**config.mk**
```make
export PLATFORM = ihp-sg13g2
export DESIGN_NAME = id_ex_stage
export DESIGN_NICKNAME = d
export VERILOG_FILES = /design/src/rtl/id_ex_stage_pkg.sv /design/src/rtl/id_ex_stage_hazard_detect.sv /design/src/rtl/id_ex_stage.sv
export SDC_FILE = /design/constraint.sdc
export NUM_CORES = 1
export LEC_CHECK = 0
export BUFFER_PORTS_ARGS = -buffer_cell sg13g2_buf_2
export CAP_MARGIN = 0
export CORE_MARGIN = 20
export CORE_UTILIZATION = 37
export CTS_BUF_LIST = sg13g2_buf_2 sg13g2_buf_4 sg13g2_buf_8
export CTS_CLUSTER_DIAMETER = 200
export DETAILED_ROUTE_END_ITERATION = 10
export GPL_TIMING_DRIVEN = 0
export PLACE_DENSITY = 0.67
export SYNTH_ARGS = -nofsm -noshare
export SYNTH_HDL_FRONTEND = slang
export SYNTH_HIERARCHICAL = 1
export SYNTH_SLANG_ARGS = --single-unit
```
**constraint.sdc**
```tcl
create_clock -name clk -period 1 [get_ports clk]
set_input_delay 0.05 -clock clk [delete_from_list [all_inputs] [get_ports clk]]
set_output_delay 0.05 -clock clk [all_outputs]
set_load 0.03 [all_outputs]
```
**src/rtl/id_ex_stage_pkg.sv**
```systemverilog
// ---------------------------------------------------------------------------
// id_ex_stage_pkg
// Shared definitions for the ID/EX pipeline register of the 5-stage MIPS32
// core: default widths, ALU operation codes, the hard-wired zero register
// address and the update-select encoding used by the register bank.
// ---------------------------------------------------------------------------
package id_ex_stage_pkg;

  localparam int DATA_W_DEF  = 32;
  localparam int ADDR_W_DEF  = 5;
  localparam int ALUOP_W_DEF = 4;

  // Register $0 is hard-wired to zero, so it can never carry a hazard.
  localparam logic [4:0] REG_ZERO = 5'd0;

  localparam logic [3:0] ALU_AND = 4'h0;
  localparam logic [3:0] ALU_OR  = 4'h1;
  localparam logic [3:0] ALU_ADD = 4'h2;
  localparam logic [3:0] ALU_SUB = 4'h6;
  localparam logic [3:0] ALU_SLT = 4'h7;
  localparam logic [3:0] ALU_NOR = 4'hC;

  // What the ID/EX register does on the next rising edge.
  typedef enum logic [1:0] {
    SEL_LOAD   = 2'd0,  // capture the ID instruction
    SEL_FLUSH  = 2'd1,  // squash: load a bubble
    SEL_HOLD   = 2'd2,  // freeze everything
    SEL_BUBBLE = 2'd3   // load-use: load a bubble, ID is re-presented
  } sel_e;

  // Fixed priority: flush > hold > load_use > normal load.
  function automatic sel_e pick_sel(input logic flush, input logic hold,
                                    input logic load_use);
    if (flush)         return SEL_FLUSH;
    else if (hold)     return SEL_HOLD;
    else if (load_use) return SEL_BUBBLE;
    else               return SEL_LOAD;
  endfunction

endpackage

```
**src/rtl/id_ex_stage_hazard_detect.sv**
```systemverilog
// ---------------------------------------------------------------------------
// id_ex_stage_hazard_detect
// Purely combinational load-use detector. A load sitting in EX whose
// destination (rt) is read by the instruction in ID cannot be covered by
// forwarding, because the data only exists after MEM.
// Ports:
//   ex_valid_i, ex_mem_read_i, ex_rt_i : registered EX-stage state
//   id_valid_i, id_rs_i, id_rt_i       : instruction currently in ID
//   load_use_o                         : hazard present this cycle
// ---------------------------------------------------------------------------
module id_ex_stage_hazard_detect
  import id_ex_stage_pkg::*;
#(
  parameter int ADDR_W = ADDR_W_DEF
) (
  input  logic              ex_valid_i,
  input  logic              ex_mem_read_i,
  input  logic [ADDR_W-1:0] ex_rt_i,
  input  logic              id_valid_i,
  input  logic [ADDR_W-1:0] id_rs_i,
  input  logic [ADDR_W-1:0] id_rt_i,
  output logic              load_use_o
);

  logic rt_nonzero;
  logic rt_matches;

  assign rt_nonzero = (ex_rt_i != ADDR_W'(REG_ZERO));
  assign rt_matches = (ex_rt_i == id_rs_i) | (ex_rt_i == id_rt_i);
  assign load_use_o = ex_valid_i & ex_mem_read_i & id_valid_i & rt_nonzero & rt_matches;

endmodule

```
**src/rtl/id_ex_stage.sv**
```systemverilog
// ---------------------------------------------------------------------------
// id_ex_stage
// ID/EX pipeline register with built-in load-use hazard detection.
// Captures operands, register addresses and decoded control from ID and
// presents them to EX one cycle later. On a load-use hazard a single bubble
// is inserted and stall is raised so PC and IF/ID hold the consumer.
//
// Optional feature macro: ID_EX_PERF_EN adds bubble_cnt / flush_cnt outputs.
//
// Ports:
//   clk, rst_n          clock, asynchronous active-low reset
//   id_*                instruction fields from the decode stage
//   flush               squash the ID instruction (load bubble)
//   hold                freeze the whole register
//   stall               load-use hazard: hold PC and IF/ID this cycle
//   ex_valid, ex_*      registered copies of the id_* fields
//   bubble_cnt          (ID_EX_PERF_EN) edges that inserted a load-use bubble
//   flush_cnt           (ID_EX_PERF_EN) edges that took a flush
// ---------------------------------------------------------------------------
module id_ex_stage
  import id_ex_stage_pkg::*;
#(
  parameter int DATA_W  = DATA_W_DEF,
  parameter int ADDR_W  = ADDR_W_DEF,
  parameter int ALUOP_W = ALUOP_W_DEF
) (
  input  logic               clk,
  input  logic               rst_n,
  input  logic               id_valid,
  input  logic [DATA_W-1:0]  id_pc_plus4,
  input  logic [DATA_W-1:0]  id_rs_data,
  input  logic [DATA_W-1:0]  id_rt_data,
  input  logic [DATA_W-1:0]  id_imm,
  input  logic [ADDR_W-1:0]  id_rs,
  input  logic [ADDR_W-1:0]  id_rt,
  input  logic [ADDR_W-1:0]  id_rd,
  input  logic               id_reg_write,
  input  logic               id_mem_to_reg,
  input  logic               id_mem_read,
  input  logic               id_mem_write,
  input  logic               id_alu_src,
  input  logic               id_reg_dst,
  input  logic [ALUOP_W-1:0] id_alu_op,
  input  logic               flush,
  input  logic               hold,
  output logic               stall,
  output logic               ex_valid,
  output logic [DATA_W-1:0]  ex_pc_plus4,
  output logic [DATA_W-1:0]  ex_rs_data,
  output logic [DATA_W-1:0]  ex_rt_data,
  output logic [DATA_W-1:0]  ex_imm,
  output logic [ADDR_W-1:0]  ex_rs,
  output logic [ADDR_W-1:0]  ex_rt,
  output logic [ADDR_W-1:0]  ex_rd,
  output logic               ex_reg_write,
  output logic               ex_mem_to_reg,
  output logic               ex_mem_read,
  output logic               ex_mem_write,
  output logic               ex_alu_src,
  output logic               ex_reg_dst,
  output logic [ALUOP_W-1:0] ex_alu_op
`ifdef ID_EX_PERF_EN
  ,
  output logic [31:0]        bubble_cnt,
  output logic [31:0]        flush_cnt
`endif
);

  // Whole stage kept as one flat vector: a bubble is then simply all-zero,
  // which also zeroes rs/rt/rd so forwarding sees register 0 and ignores it.
  localparam int EX_W = 1 + 4 * DATA_W + 3 * ADDR_W + 6 + ALUOP_W;

  logic [EX_W-1:0] ex_q;
  logic [EX_W-1:0] ex_d;
  logic [EX_W-1:0] id_vec;
  logic            load_use;
  sel_e            sel;

  assign id_vec = {id_valid, id_pc_plus4, id_rs_data, id_rt_data, id_imm,
                   id_rs, id_rt, id_rd,
                   id_reg_write, id_mem_to_reg, id_mem_read, id_mem_write,
                   id_alu_src, id_reg_dst, id_alu_op};

  assign {ex_valid, ex_pc_plus4, ex_rs_data, ex_rt_data, ex_imm,
          ex_rs, ex_rt, ex_rd,
          ex_reg_write, ex_mem_to_reg, ex_mem_read, ex_mem_write,
          ex_alu_src, ex_reg_dst, ex_alu_op} = ex_q;

  id_ex_stage_hazard_detect #(
    .ADDR_W (ADDR_W)
  ) u_hazard (
    .ex_valid_i    (ex_valid),
    .ex_mem_read_i (ex_mem_read),
    .ex_rt_i       (ex_rt),
    .id_valid_i    (id_valid),
    .id_rs_i       (id_rs),
    .id_rt_i       (id_rt),
    .load_use_o    (load_use)
  );

  // A flushed consumer does not need its load result, so no stall.
  // Driven from registered EX state, so reset drops it without a clock edge.
  assign stall = load_use & ~flush;

  assign sel = pick_sel(flush, hold, load_use);

  always_comb begin
    ex_d = ex_q;
    unique case (sel)
      SEL_FLUSH, SEL_BUBBLE: ex_d = '0;
      SEL_HOLD:              ex_d = ex_q;
      // An empty ID slot enters as a bubble whatever its control bits say.
      SEL_LOAD:              ex_d = id_valid ? id_vec : '0;
      default:               ex_d = ex_q;
    endcase
  end

  always_ff @(posedge clk or negedge rst_n) begin
    if (!rst_n) ex_q <= '0;
    else        ex_q <= ex_d;
  end

`ifdef ID_EX_PERF_EN
  logic [31:0] bubble_cnt_q, bubble_cnt_d;
  logic [31:0] flush_cnt_q, flush_cnt_d;

  // Counters wrap naturally at 2^32; SEL_HOLD leaves both untouched.
  always_comb begin
    bubble_cnt_d = bubble_cnt_q;
    flush_cnt_d  = flush_cnt_q;
    if (sel == SEL_BUBBLE) bubble_cnt_d = bubble_cnt_q + 32'd1;
    if (sel == SEL_FLUSH)  flush_cnt_d  = flush_cnt_q + 32'd1;
  end

  always_ff @(posedge clk or negedge rst_n) begin
    if (!rst_n) begin
      bubble_cnt_q <= '0;
      flush_cnt_q  <= '0;
    end else begin
      bubble_cnt_q <= bubble_cnt_d;
      flush_cnt_q  <= flush_cnt_d;
    end
  end

  assign bubble_cnt = bubble_cnt_q;
  assign flush_cnt  = flush_cnt_q;
`endif

endmodule

```
==> results of run 1 <==
[cells by family after synthesis]
kind of cell,synth area share
and+or+nand+nor,0.202
AOI/OAI and AO/OA,0.129
DFF,0.582
xor gates and xnor gates,0.0112
buffers and inverters,0.0757
[power by group through the flow]
| stage | clock network (mW) | registers (mW) | logic (mW) |
|---|---|---|---|
| 3_3_place_gp | 0 | 8.79 | 1.43 |
| 5_1_grt | 5.99 | 8.71 | 2.32 |
| 3_5_place_dp | 0 | 8.76 | 1.56 |
| 2_1_floorplan | 0 | 8.96 | 0.622 |
| 6_report | 5.62 | 8.70 | 2.18 |
| 4_1_cts | 5.68 | 8.69 | 2.10 |
[layout make-up]
type	instances	share of cell area
multi-input cells	482	0.210
plain buffers	65	0.0531
flip-flops and latches	154	0.354
clock buffers	52	0.0555
clock inverters	6	0.00153
repair buffers	567	0.326
[routing by layer]
layer	GRT usage	routed length [um]
Metal5	0	12
Metal4	0.00299	1520
Metal3	0.166	19000
Metal2	0.267	22300
[metrics by stage]
stage / setup slack [ns] / instances / total power [mW] / setup TNS (ns)
2_1_floorplan: -0.136 / 706 / 9.58 / -16.88
3_3_place_gp: -1.26 / 1016 / 10.2 / -217.53
3_5_place_dp: -1.11 / 1113 / 10.3 / -118.46
4_1_cts: -0.388 / 1318 / 16.5 / -48.54
5_1_grt: -0.493 / 1326 / 17.0 / -63.43
6_report: -0.436 / 1326 / 16.5 / -55.50
[synth_stat cells]
cell / number
a21oi_1: 2
buf_2: 30
nor2b_1: 154
nor2_1: 153
nor4_1: 1
buf_8: 22
dfrbpq_1: 154
a22oi_1: 153
nand4_1: 1
buf_1: 14
nand2_1: 1
buf_4: 3
nor2b_2: 1
xor2_1: 6
nand2b_1: 2
buf_16: 1
xnor2_1: 4
nand3_1: 2
nor3_2: 2
[worst max-delay path: stages (launching register included)]
cell and delay (ns):
dfrbpq_2 0.21, xor2_1 0.11, nor3_2 0.09, nand3_1 0.14, a21oi_2 0.12, nor2b_2 0.08, buf_16 0.10, buf_16 0.08
buf_16 0.08, buf_16 0.07, buf_16 0.07, a22oi_1 0.10, nor2_1 0.05
[layout by cell type (no fill, tap or decap), drive strengths merged]
cell / instances
nor2b: 155
buf: 551
nand3: 2
xnor2: 4
dlygate4sd3: 133
nor3: 2
nor2: 153
a21oi: 2
nor4: 1
a22oi: 153
inv: 6
xor2: 6
dfrbpq: 154
nand2: 1
nand2b: 2
nand4: 1
[repair_timing]
action / 4_1_cts / 5_1_grt
endpoints found under the setup margin: 155 / 155
setup buffers: 20 / 11
hold endpoints to repair: 131 / 2
hold buffers: 131 / 2
pin swaps: 79 / 35
gates resized for setup: 99 / 31
[worst paths after layout]
check                                     start                     to  slack [ns]  cells after the start
setup reg to reg           ex_q[16]$_DFFE_PN0N_  ex_q[132]$_DFFE_PN0N_       -0.44                     12
max in group asynchronous                 rst_n   ex_q[31]$_DFFE_PN0N_        0.13                      5
min in group asynchronous                 rst_n    ex_q[6]$_DFFE_PN0N_        0.23                      3
setup / recovery           ex_q[16]$_DFFE_PN0N_  ex_q[132]$_DFFE_PN0N_       -0.44                     12
hold reg to reg            ex_q[56]$_DFFE_PN0N_   ex_q[56]$_DFFE_PN0N_        0.32                      2
hold / removal                       id_imm[19]   ex_q[44]$_DFFE_PN0N_        0.02                      4
==> impl_metrics.env, run 1 <==
export IMPL_htreeDepth=5
export IMPL_drc=0
export IMPL_synthToLayoutAreaGrowth_pct=64.3
export IMPL_clock_skew_ns=0.00709
export IMPL_seq_area_frac_synth=0.582
export IMPL_multiInputGateArea_sq_um=4470
export IMPL_timing_fmax_mhz=697
export IMPL_start_util=0.383
export IMPL_drv_fanout=1
export IMPL_cp_end_kind="register"
export IMPL_drv_cap=0
export IMPL_io_pins=313
export IMPL_routabilityCongestion=0.603
export IMPL_drt_wl_total_um=42800
export IMPL_tightestPinTransition_ns=0.295
export IMPL_p_sw_mw=3.03
export IMPL_drtAntennaViolNets=0
export IMPL_numPortBuffers=310
export IMPL_regMostFlops="ex_q"
export IMPL_via_per_inst=5.77
export IMPL_grt_max_degree=17
export IMPL_dr_pass1_iters=5
export IMPL_grt_pass1_vias=7919
export IMPL_drive_gt1_frac=0.349
export IMPL_reg_top3="ex_q (154)"
export IMPL_syn_nets=864
export IMPL_ys_warn_count=4
export IMPL_cp_required_ns=1.18
export IMPL_relSlewSlack=0.882
export IMPL_mappedNetlistArea_sq_um=13000
export IMPL_final_hold_viol_count=0
export IMPL_clk_latency_ns=0.30
export IMPL_fillers=1602
export IMPL_min_period_ns=1.44
export IMPL_rows=48
export IMPL_fp_coreArea_sq_um=33900
export IMPL_arrival_ns=1.61
export IMPL_grt_pass1_wl_um=61800
export IMPL_die_area_sq_um=51600
export IMPL_synth_seq_cells=154
export IMPL_antenna_found_initial=0
export IMPL_drt_iter0_drc=486
export IMPL_grt_usage=0.106
export IMPL_wire_per_inst_um=32.3
export IMPL_cts_buffers=49
export IMPL_cts_num_sinks=154
export IMPL_antenna_cells=0
export IMPL_min_period_over_period=1.44
export IMPL_power_frac_seq=0.527
export IMPL_largest_reg_flops=154
export IMPL_design_area_sq_um=21300
export IMPL_clk_pin_slew_ns=0.03
export IMPL_synth_area_leaders="dfrbpq_1 (58%), a22oi_1 (13%), nor2b_1 (11%), nor2_1 (8.6%), buf_8 (4.0%)"
export IMPL_vias=7648
export IMPL_layout_nets=1477
export IMPL_p_clk_frac=0.341
export IMPL_avgSynthCellArea_sq_um=18.4
export IMPL_synth_top_area_cell="dfrbpq_1"
export IMPL_irDropWorstVdd_mv=11.2
export IMPL_combPwrFrac=0.132
export IMPL_hpwlAfterDp_um=30600
export IMPL_postLayoutCoreUtil=0.629
export IMPL_p_int_mw=13.5
export IMPL_tapCellCount=0
export IMPL_setup_viol=155
export IMPL_synth_distinct_cells=19
export IMPL_whs_ns=0.0162
export IMPL_grt_ovfl_total=0
export IMPL_critPathMaxFanout=8
export IMPL_seq_area_sq_um=7550
export IMPL_yosysTopAreaCellShare=0.582
export IMPL_die_y_um=227
export IMPL_violations="fanout limit, setup timing"
export IMPL_synth_cells=706
export IMPL_rsz0062_at_grt="true"
export IMPL_status="finished, violations left"
export IMPL_cts_path_max_buffers=3
export IMPL_sw_frac_of_total=0.184
export IMPL_slew_violations=0
export IMPL_criticalPathCategory="register to register"
export IMPL_worstSetupStartpointType="register"
export IMPL_worst_slack_ns=-0.436
export IMPL_power_density_nw_per_um2=774
export IMPL_min_delay_path_class="input pin to register"
export IMPL_fp_dieW_um=227
export IMPL_placed_cell_area_sq_um=16500
export IMPL_cts_tree="done"
export IMPL_clock_root_buffer="buf_8"
export IMPL_p_leak_nw=1020
Note: power is estimated with default switching activity, not from simulation.
==> run 2, diff against run 1 <==
==> constraint.sdc (replaced) <==
create_clock -name clk -period 1.2 [get_ports clk]
set_input_delay 0.06 -clock clk [delete_from_list [all_inputs] [get_ports clk]]
set_output_delay 0.06 -clock clk [all_outputs]
set_load 0.03 [all_outputs]
==> impl_metrics.env, run 2 (synthesis results as in run 1) <==
export IMPL_crit_top_cell="buf_1"
export IMPL_p_clk_frac=0.342
export IMPL_clock_root_buffer="buf_8"
export IMPL_regMostFlops="ex_q"
export IMPL_violations="fanout limit, setup timing"
export IMPL_cp_required_ns=1.14
export IMPL_hold_path_depth=4
export IMPL_cts_path_max_buffers=3
export IMPL_clock_skew_ns=0.00404
export IMPL_worstPathCellList="buf_1 -> buf_1 -> buf_1 -> buf_1 -> buf_1 -> buf_1 -> buf_1 -> buf_1 -> buf_1 -> buf_1 -> buf_1 -> buf_4"
export IMPL_antenna_cells=0
export IMPL_rows=48
export IMPL_drive_gt1_frac=0.348
export IMPL_clk_latency_ns=0.30
export IMPL_criticalPathCategory="register to output pin"
export IMPL_fp_coreArea_sq_um=33900
export IMPL_min_period_over_period=1.19
export IMPL_setup_viol=156
export IMPL_sw_frac_of_total=0.183
export IMPL_io_pins=313
export IMPL_drc=0
export IMPL_metal3WireLength_um=18200
export IMPL_fp_dieW_um=227
export IMPL_min_delay_path_class="input pin to register"
export IMPL_tapCellCount=0
export IMPL_worstSetupStartpointType="register"
export IMPL_p_sw_mw=2.48
export IMPL_regToRegSetupSlack_ns=-0.20
export IMPL_placedCellCount=1112
export IMPL_p_int_mw=11.1
export IMPL_critPathMaxStageDelay_ns=0.21
export IMPL_numPortBuffers=310
export IMPL_wire_per_inst_um=32.1
export IMPL_status="finished, violations left"
export IMPL_drv_fanout=1
export IMPL_irDropWorstVdd_mv=26.4
export IMPL_fin_cells=1306
export IMPL_grt_pass1_vias=7860
export IMPL_die_area_sq_um=51600
export IMPL_dr_wl_metal4_um=1460
export IMPL_start_util=0.383
export IMPL_most_common_layout_cells="buf_2 (338), nor2b_1 (153), a22oi_1 (153)"
export IMPL_grt_pass1_wl_um=60500
export IMPL_timing_fmax_mhz=702
export IMPL_tightestPinTransition_ns=0.307
export IMPL_die_y_um=227
export IMPL_critPathMaxFanout=5
export IMPL_via_per_inst=5.71
export IMPL_antenna_found_initial=0
export IMPL_pre_cts_ws_ns=-0.974
export IMPL_largest_reg_flops=154
export IMPL_worst_slack_ns=-0.225
export IMPL_drv_cap=0
export IMPL_rsz0062_at_grt="true"
export IMPL_combPwrFrac=0.125
export IMPL_grt_max_degree=17
export IMPL_power_frac_seq=0.533
export IMPL_postLayoutCoreUtil=0.606
export IMPL_routabilityCongestion=0.582
export IMPL_p_leak_nw=1030
export IMPL_crit_path_top_delay_cell="dfrbpq_2"
export IMPL_layout_commonest_cell="buf_2"
export IMPL_drt_iter0_drc=343
export IMPL_cts_tree="done"
export IMPL_grt_ovfl_total=0
export IMPL_cp_end_kind="output pin"
export IMPL_r2r_cells=12
export IMPL_drt_wl_total_um=41900
export IMPL_cts_num_sinks=154
export IMPL_htreeDepth=5
export IMPL_total_power_mw=13.6
export IMPL_reg_top3="ex_q (154)"
export IMPL_min_period_ns=1.43
export IMPL_clk_pin_slew_ns=0.03
export IMPL_whs_ns=0.0142
export IMPL_final_hold_viol_count=0
export IMPL_wl_metal2_um=22200
export IMPL_arrival_ns=1.37
export IMPL_power_density_nw_per_um2=662
export IMPL_cts_buffers=49
export IMPL_layout_nets=1458
export IMPL_relSlewSlack=0.877
export IMPL_hpwlAfterDp_um=31000
export IMPL_dr_pass1_iters=5
export IMPL_grt_usage=0.104
export IMPL_drtAntennaViolNets=0
export IMPL_vias=7458
export IMPL_synthToLayoutAreaGrowth_pct=58.2
export IMPL_slew_violations=0
run 2: cell count changes in the layout (fill, tap and decap cells not counted), moves of 2 or more:
cell and change:
buf_2 -2, buf_16 -12, dlygate4sd3_1 -31, buf_8 +5, buf_1 +20
run 2: routing by layer:
metal   vias to the layer above  GRT usage  part of all wire
Metal1                     3762          -                 -
Metal2                     3512      0.265              0.53
Metal3                      184      0.159              0.44
Metal4                        0    0.00453             0.035
Metal5                        -          0                 0
run 2: worst paths after layout:
kind                                       startpoint                     to
worst min register to register  ex_q[150]$_DFFE_PN0N_  ex_q[150]$_DFFE_PN0N_
worst max-delay path             ex_q[16]$_DFFE_PN0N_               ex_rt[1]
max in group asynchronous                       rst_n  ex_q[115]$_DFFE_PN0N_
min in group asynchronous                       rst_n   ex_q[95]$_DFFE_PN0N_
worst min-delay path                  id_pc_plus4[29]  ex_q[150]$_DFFE_PN0N_
worst max register to register   ex_q[15]$_DFFE_PN0N_  ex_q[131]$_DFFE_PN0N_
run 2: cell type report:
type	count	area, sq um
fill	1755	13400
sequential	154	7550
timing repair buffer	549	6250
multi-input combinational	482	4480
clock buffer	51	1170
buffer	64	1040
clock inverter	6	32.7
run 2: through the flow:
step                      area [sq um]  TNS (ns)
after floorplan                  13000         0
after global placement           15800   -159.61
after detailed placement         16500    -95.93
after CTS                        20200    -15.25
final                            20500    -21.79
after global routing             20500    -36.57
run 2: worst max-delay path, delay by kind of cell (launching register included):
| kind | cells | cell delay (ns) |
|---|---|---|
| DFF | 1 | 0.21 |
| buffers and inverters | 12 | 0.85 |
run 2: what timing repair did:
| action | in CTS | in global routing |
|---|---|---|
| setup endpoints to repair | 151 | 155 |
| hold endpoints to repair | 96 | 5 |
| hold buffers | 97 | 5 |
| setup buffers | 23 | 22 |
| pin swaps | 55 | 35 |
| resized for setup | 83 | 25 |
run 2: power groups by stage:
| stage | clock network, mW | registers, mW | logic (mW) |
|---|---|---|---|
| 3_5_place_dp | 0 | 7.30 | 1.30 |
| 6_report | 4.65 | 7.25 | 1.69 |
| 2_1_floorplan | 0 | 7.46 | 0.518 |
| 4_1_cts | 4.70 | 7.24 | 1.64 |
| 3_3_place_gp | 0 | 7.32 | 1.20 |
| 5_1_grt | 4.93 | 7.25 | 1.81 |
==> run 3, diff against run 2 <==
--- a/config.mk
+++ b/config.mk
@@ -7,7 +7,6 @@
 export LEC_CHECK = 0
 export BUFFER_PORTS_ARGS = -buffer_cell sg13g2_buf_2
 export CAP_MARGIN = 0
-export CORE_MARGIN = 20
 export CORE_UTILIZATION = 37
 export CTS_BUF_LIST = sg13g2_buf_2 sg13g2_buf_4 sg13g2_buf_8
 export CTS_CLUSTER_DIAMETER = 200
==> impl_metrics.env, run 3 (synthesis results as in run 1) <==
export IMPL_start_util=0.375
export IMPL_pre_cts_ws_ns=-1.01
export IMPL_wire_per_inst_um=31.2
export IMPL_cts_tree="done"
export IMPL_vias=7494
export IMPL_clock_root_buffer="buf_8"
export IMPL_cp_required_ns=1.39
export IMPL_metal3WireLength_um=17800
export IMPL_timing_fmax_mhz=699
export IMPL_status="finished, violations left"
export IMPL_cp_end_kind="register"
export IMPL_htreeDepth=5
export IMPL_relSlewSlack=0.862
export IMPL_min_delay_path_class="input pin to register"
export IMPL_layout_commonest_cell="buf_2"
export IMPL_placedCellCount=1111
export IMPL_min_period_ns=1.43
export IMPL_reg_top3="ex_q (154)"
export IMPL_criticalPathCategory="register to register"
export IMPL_crit_start="ex_q[16]$_DFFE_PN0N_"
export IMPL_rsz0062_at_grt="true"
export IMPL_drive_gt1_frac=0.352
export IMPL_drt_wl_total_um=40900
export IMPL_min_period_over_period=1.19
export IMPL_hold_path_end="ex_q[98]$_DFFE_PN0N_"
export IMPL_critPathMaxFanout=8
export IMPL_power_density_nw_per_um2=655
export IMPL_clk_latency_ns=0.31
export IMPL_clock_skew_ns=0.0102
export IMPL_antenna_found_initial=0
export IMPL_r2r_cells=13
export IMPL_r2r_end="ex_q[117]$_DFFE_PN0N_"
export IMPL_wl_metal2_um=21800
export IMPL_synthToLayoutAreaGrowth_pct=60.5
export IMPL_min_from="id_rs_data[9]"
export IMPL_regToRegSetupSlack_ns=-0.23
export IMPL_clk_pin_slew_ns=0.03
export IMPL_worstSetupStartpointType="register"
export IMPL_drc=0
export IMPL_final_hold_viol_count=0
export IMPL_total_power_mw=13.6
export IMPL_tightestPinTransition_ns=0.346
export IMPL_die_y_um=222
export IMPL_largest_reg_flops=154
export IMPL_tapCellCount=0
export IMPL_numPortBuffers=310
export IMPL_rows=49
export IMPL_grt_pass1_wl_um=59200
export IMPL_arrival_ns=1.62
export IMPL_cts_buffers=49
export IMPL_hold_path_depth=4
export IMPL_dr_wl_metal4_um=1270
export IMPL_cts_num_sinks=154
export IMPL_violations="fanout limit, setup timing"
export IMPL_fin_cells=1310
export IMPL_fp_coreArea_sq_um=34600
export IMPL_grt_max_degree=17
export IMPL_drv_fanout=1
export IMPL_setup_viol=155
export IMPL_drv_cap=0
export IMPL_irDropWorstVdd_mv=9.82
export IMPL_via_per_inst=5.72
export IMPL_timing_rr_start="ex_q[16]$_DFFE_PN0N_"
export IMPL_io_pins=313
export IMPL_cts_path_max_buffers=3
export IMPL_fp_dieW_um=222
export IMPL_drtAntennaViolNets=0
export IMPL_dr_pass1_iters=4
export IMPL_regMostFlops="ex_q"
export IMPL_hpwlAfterDp_um=29700
export IMPL_worst_slack_ns=-0.232
export IMPL_slew_violations=0
export IMPL_die_area_sq_um=49400
export IMPL_drt_iter0_drc=427
export IMPL_most_common_layout_cells="buf_2 (340), nor2b_1 (153), a22oi_1 (153)"
export IMPL_layout_nets=1462
export IMPL_p_leak_nw=1070
export IMPL_routabilityCongestion=0.583
export IMPL_grt_pass1_vias=7838
export IMPL_antenna_cells=0
export IMPL_grt_usage=0.106
export IMPL_grt_ovfl_total=0
-- run 3: changes by cell type in the layout (fill, tap and decap cells not counted) --
cell / before / now
dlygate4sd3_1: 102 / 113
buf_1: 120 / 107
buf_2: 338 / 340
buf_8: 80 / 79
buf_16: 20 / 25
-- run 3: repair_timing --
item | in CTS | in global routing
gates resized for setup | 92 | 27
hold buffers | 101 | 12
gates cloned | 0 | 0
hold endpoints to repair | 100 | 12
pin swaps | 80 | 39
setup buffers | 29 | 12
setup endpoints to repair | 151 | 155
-- run 3: how the worst max path moves through the flow --
stage,end,cells after the start
4_1_cts,ex_q[111]$_DFFE_PN0N_,12
3_3_place_gp,ex_q[42]$_DFFE_PN0N_,1
2_1_floorplan,ex_q[83]$_DFFE_PN0N_,10
6_report,ex_q[117]$_DFFE_PN0N_,13
5_1_grt,ex_q[63]$_DFFE_PN0N_,12
3_5_place_dp,ex_q[102]$_DFFE_PN0N_,13
-- run 3: cell type report --
type	count	area [sq um]
clock buffers	51	1170
clock inverters	6	32.7
fillers	1724	13800
plain buffers	66	1130
multi-input cells	482	4480
flip-flops and latches	154	7550
repair buffers	551	6460
-- run 3: through the flow --
stage / utilization / instance area, sq um / TNS [ns] / hold slack (ns)
global placement: 0.457 / 15800 / -160.50 / 0.304
finish: 0.602 / 20800 / -22.05 / 0.0214
floorplan: - / 13000 / 0 / 0.157
global route: 0.602 / 20800 / -37.80 / 0.00109
detailed placement: 0.477 / 16500 / -101.22 / 0.288
CTS: 0.586 / 20300 / -18.91 / 0.000287
-- run 3: critical path, stage by stage, from the launching register on --
cell and delay (ns):
dfrbpq_2 0.21, xor2_1 0.11, nor3_2 0.10, nand3_1 0.12, a21oi_2 0.11, nor2b_2 0.08
buf_16 0.09, buf_16 0.07, buf_16 0.08, buf_16 0.08, buf_16 0.07, buf_1 0.07
a22oi_1 0.07, nor2_1 0.05
-- run 3: where the power goes --
| group | total [mW] | internal (mW) | switching (mW) |
|---|---|---|---|
| Clock | 4.66 | 3.03 | 1.63 |
| Combinational | 1.74 | 0.938 | 0.804 |
| Sequential | 7.25 | 7.18 | 0.0673 |
-- run 3: per-layer routing --
metal / part of all wire / vias up / GRT usage
Metal5: 0.00056 / - / 0
Metal4: 0.031 / 2 / 0.00400
Metal3: 0.44 / 172 / 0.167
Metal2: 0.53 / 3559 / 0.263
Metal1: - / 3761 / -
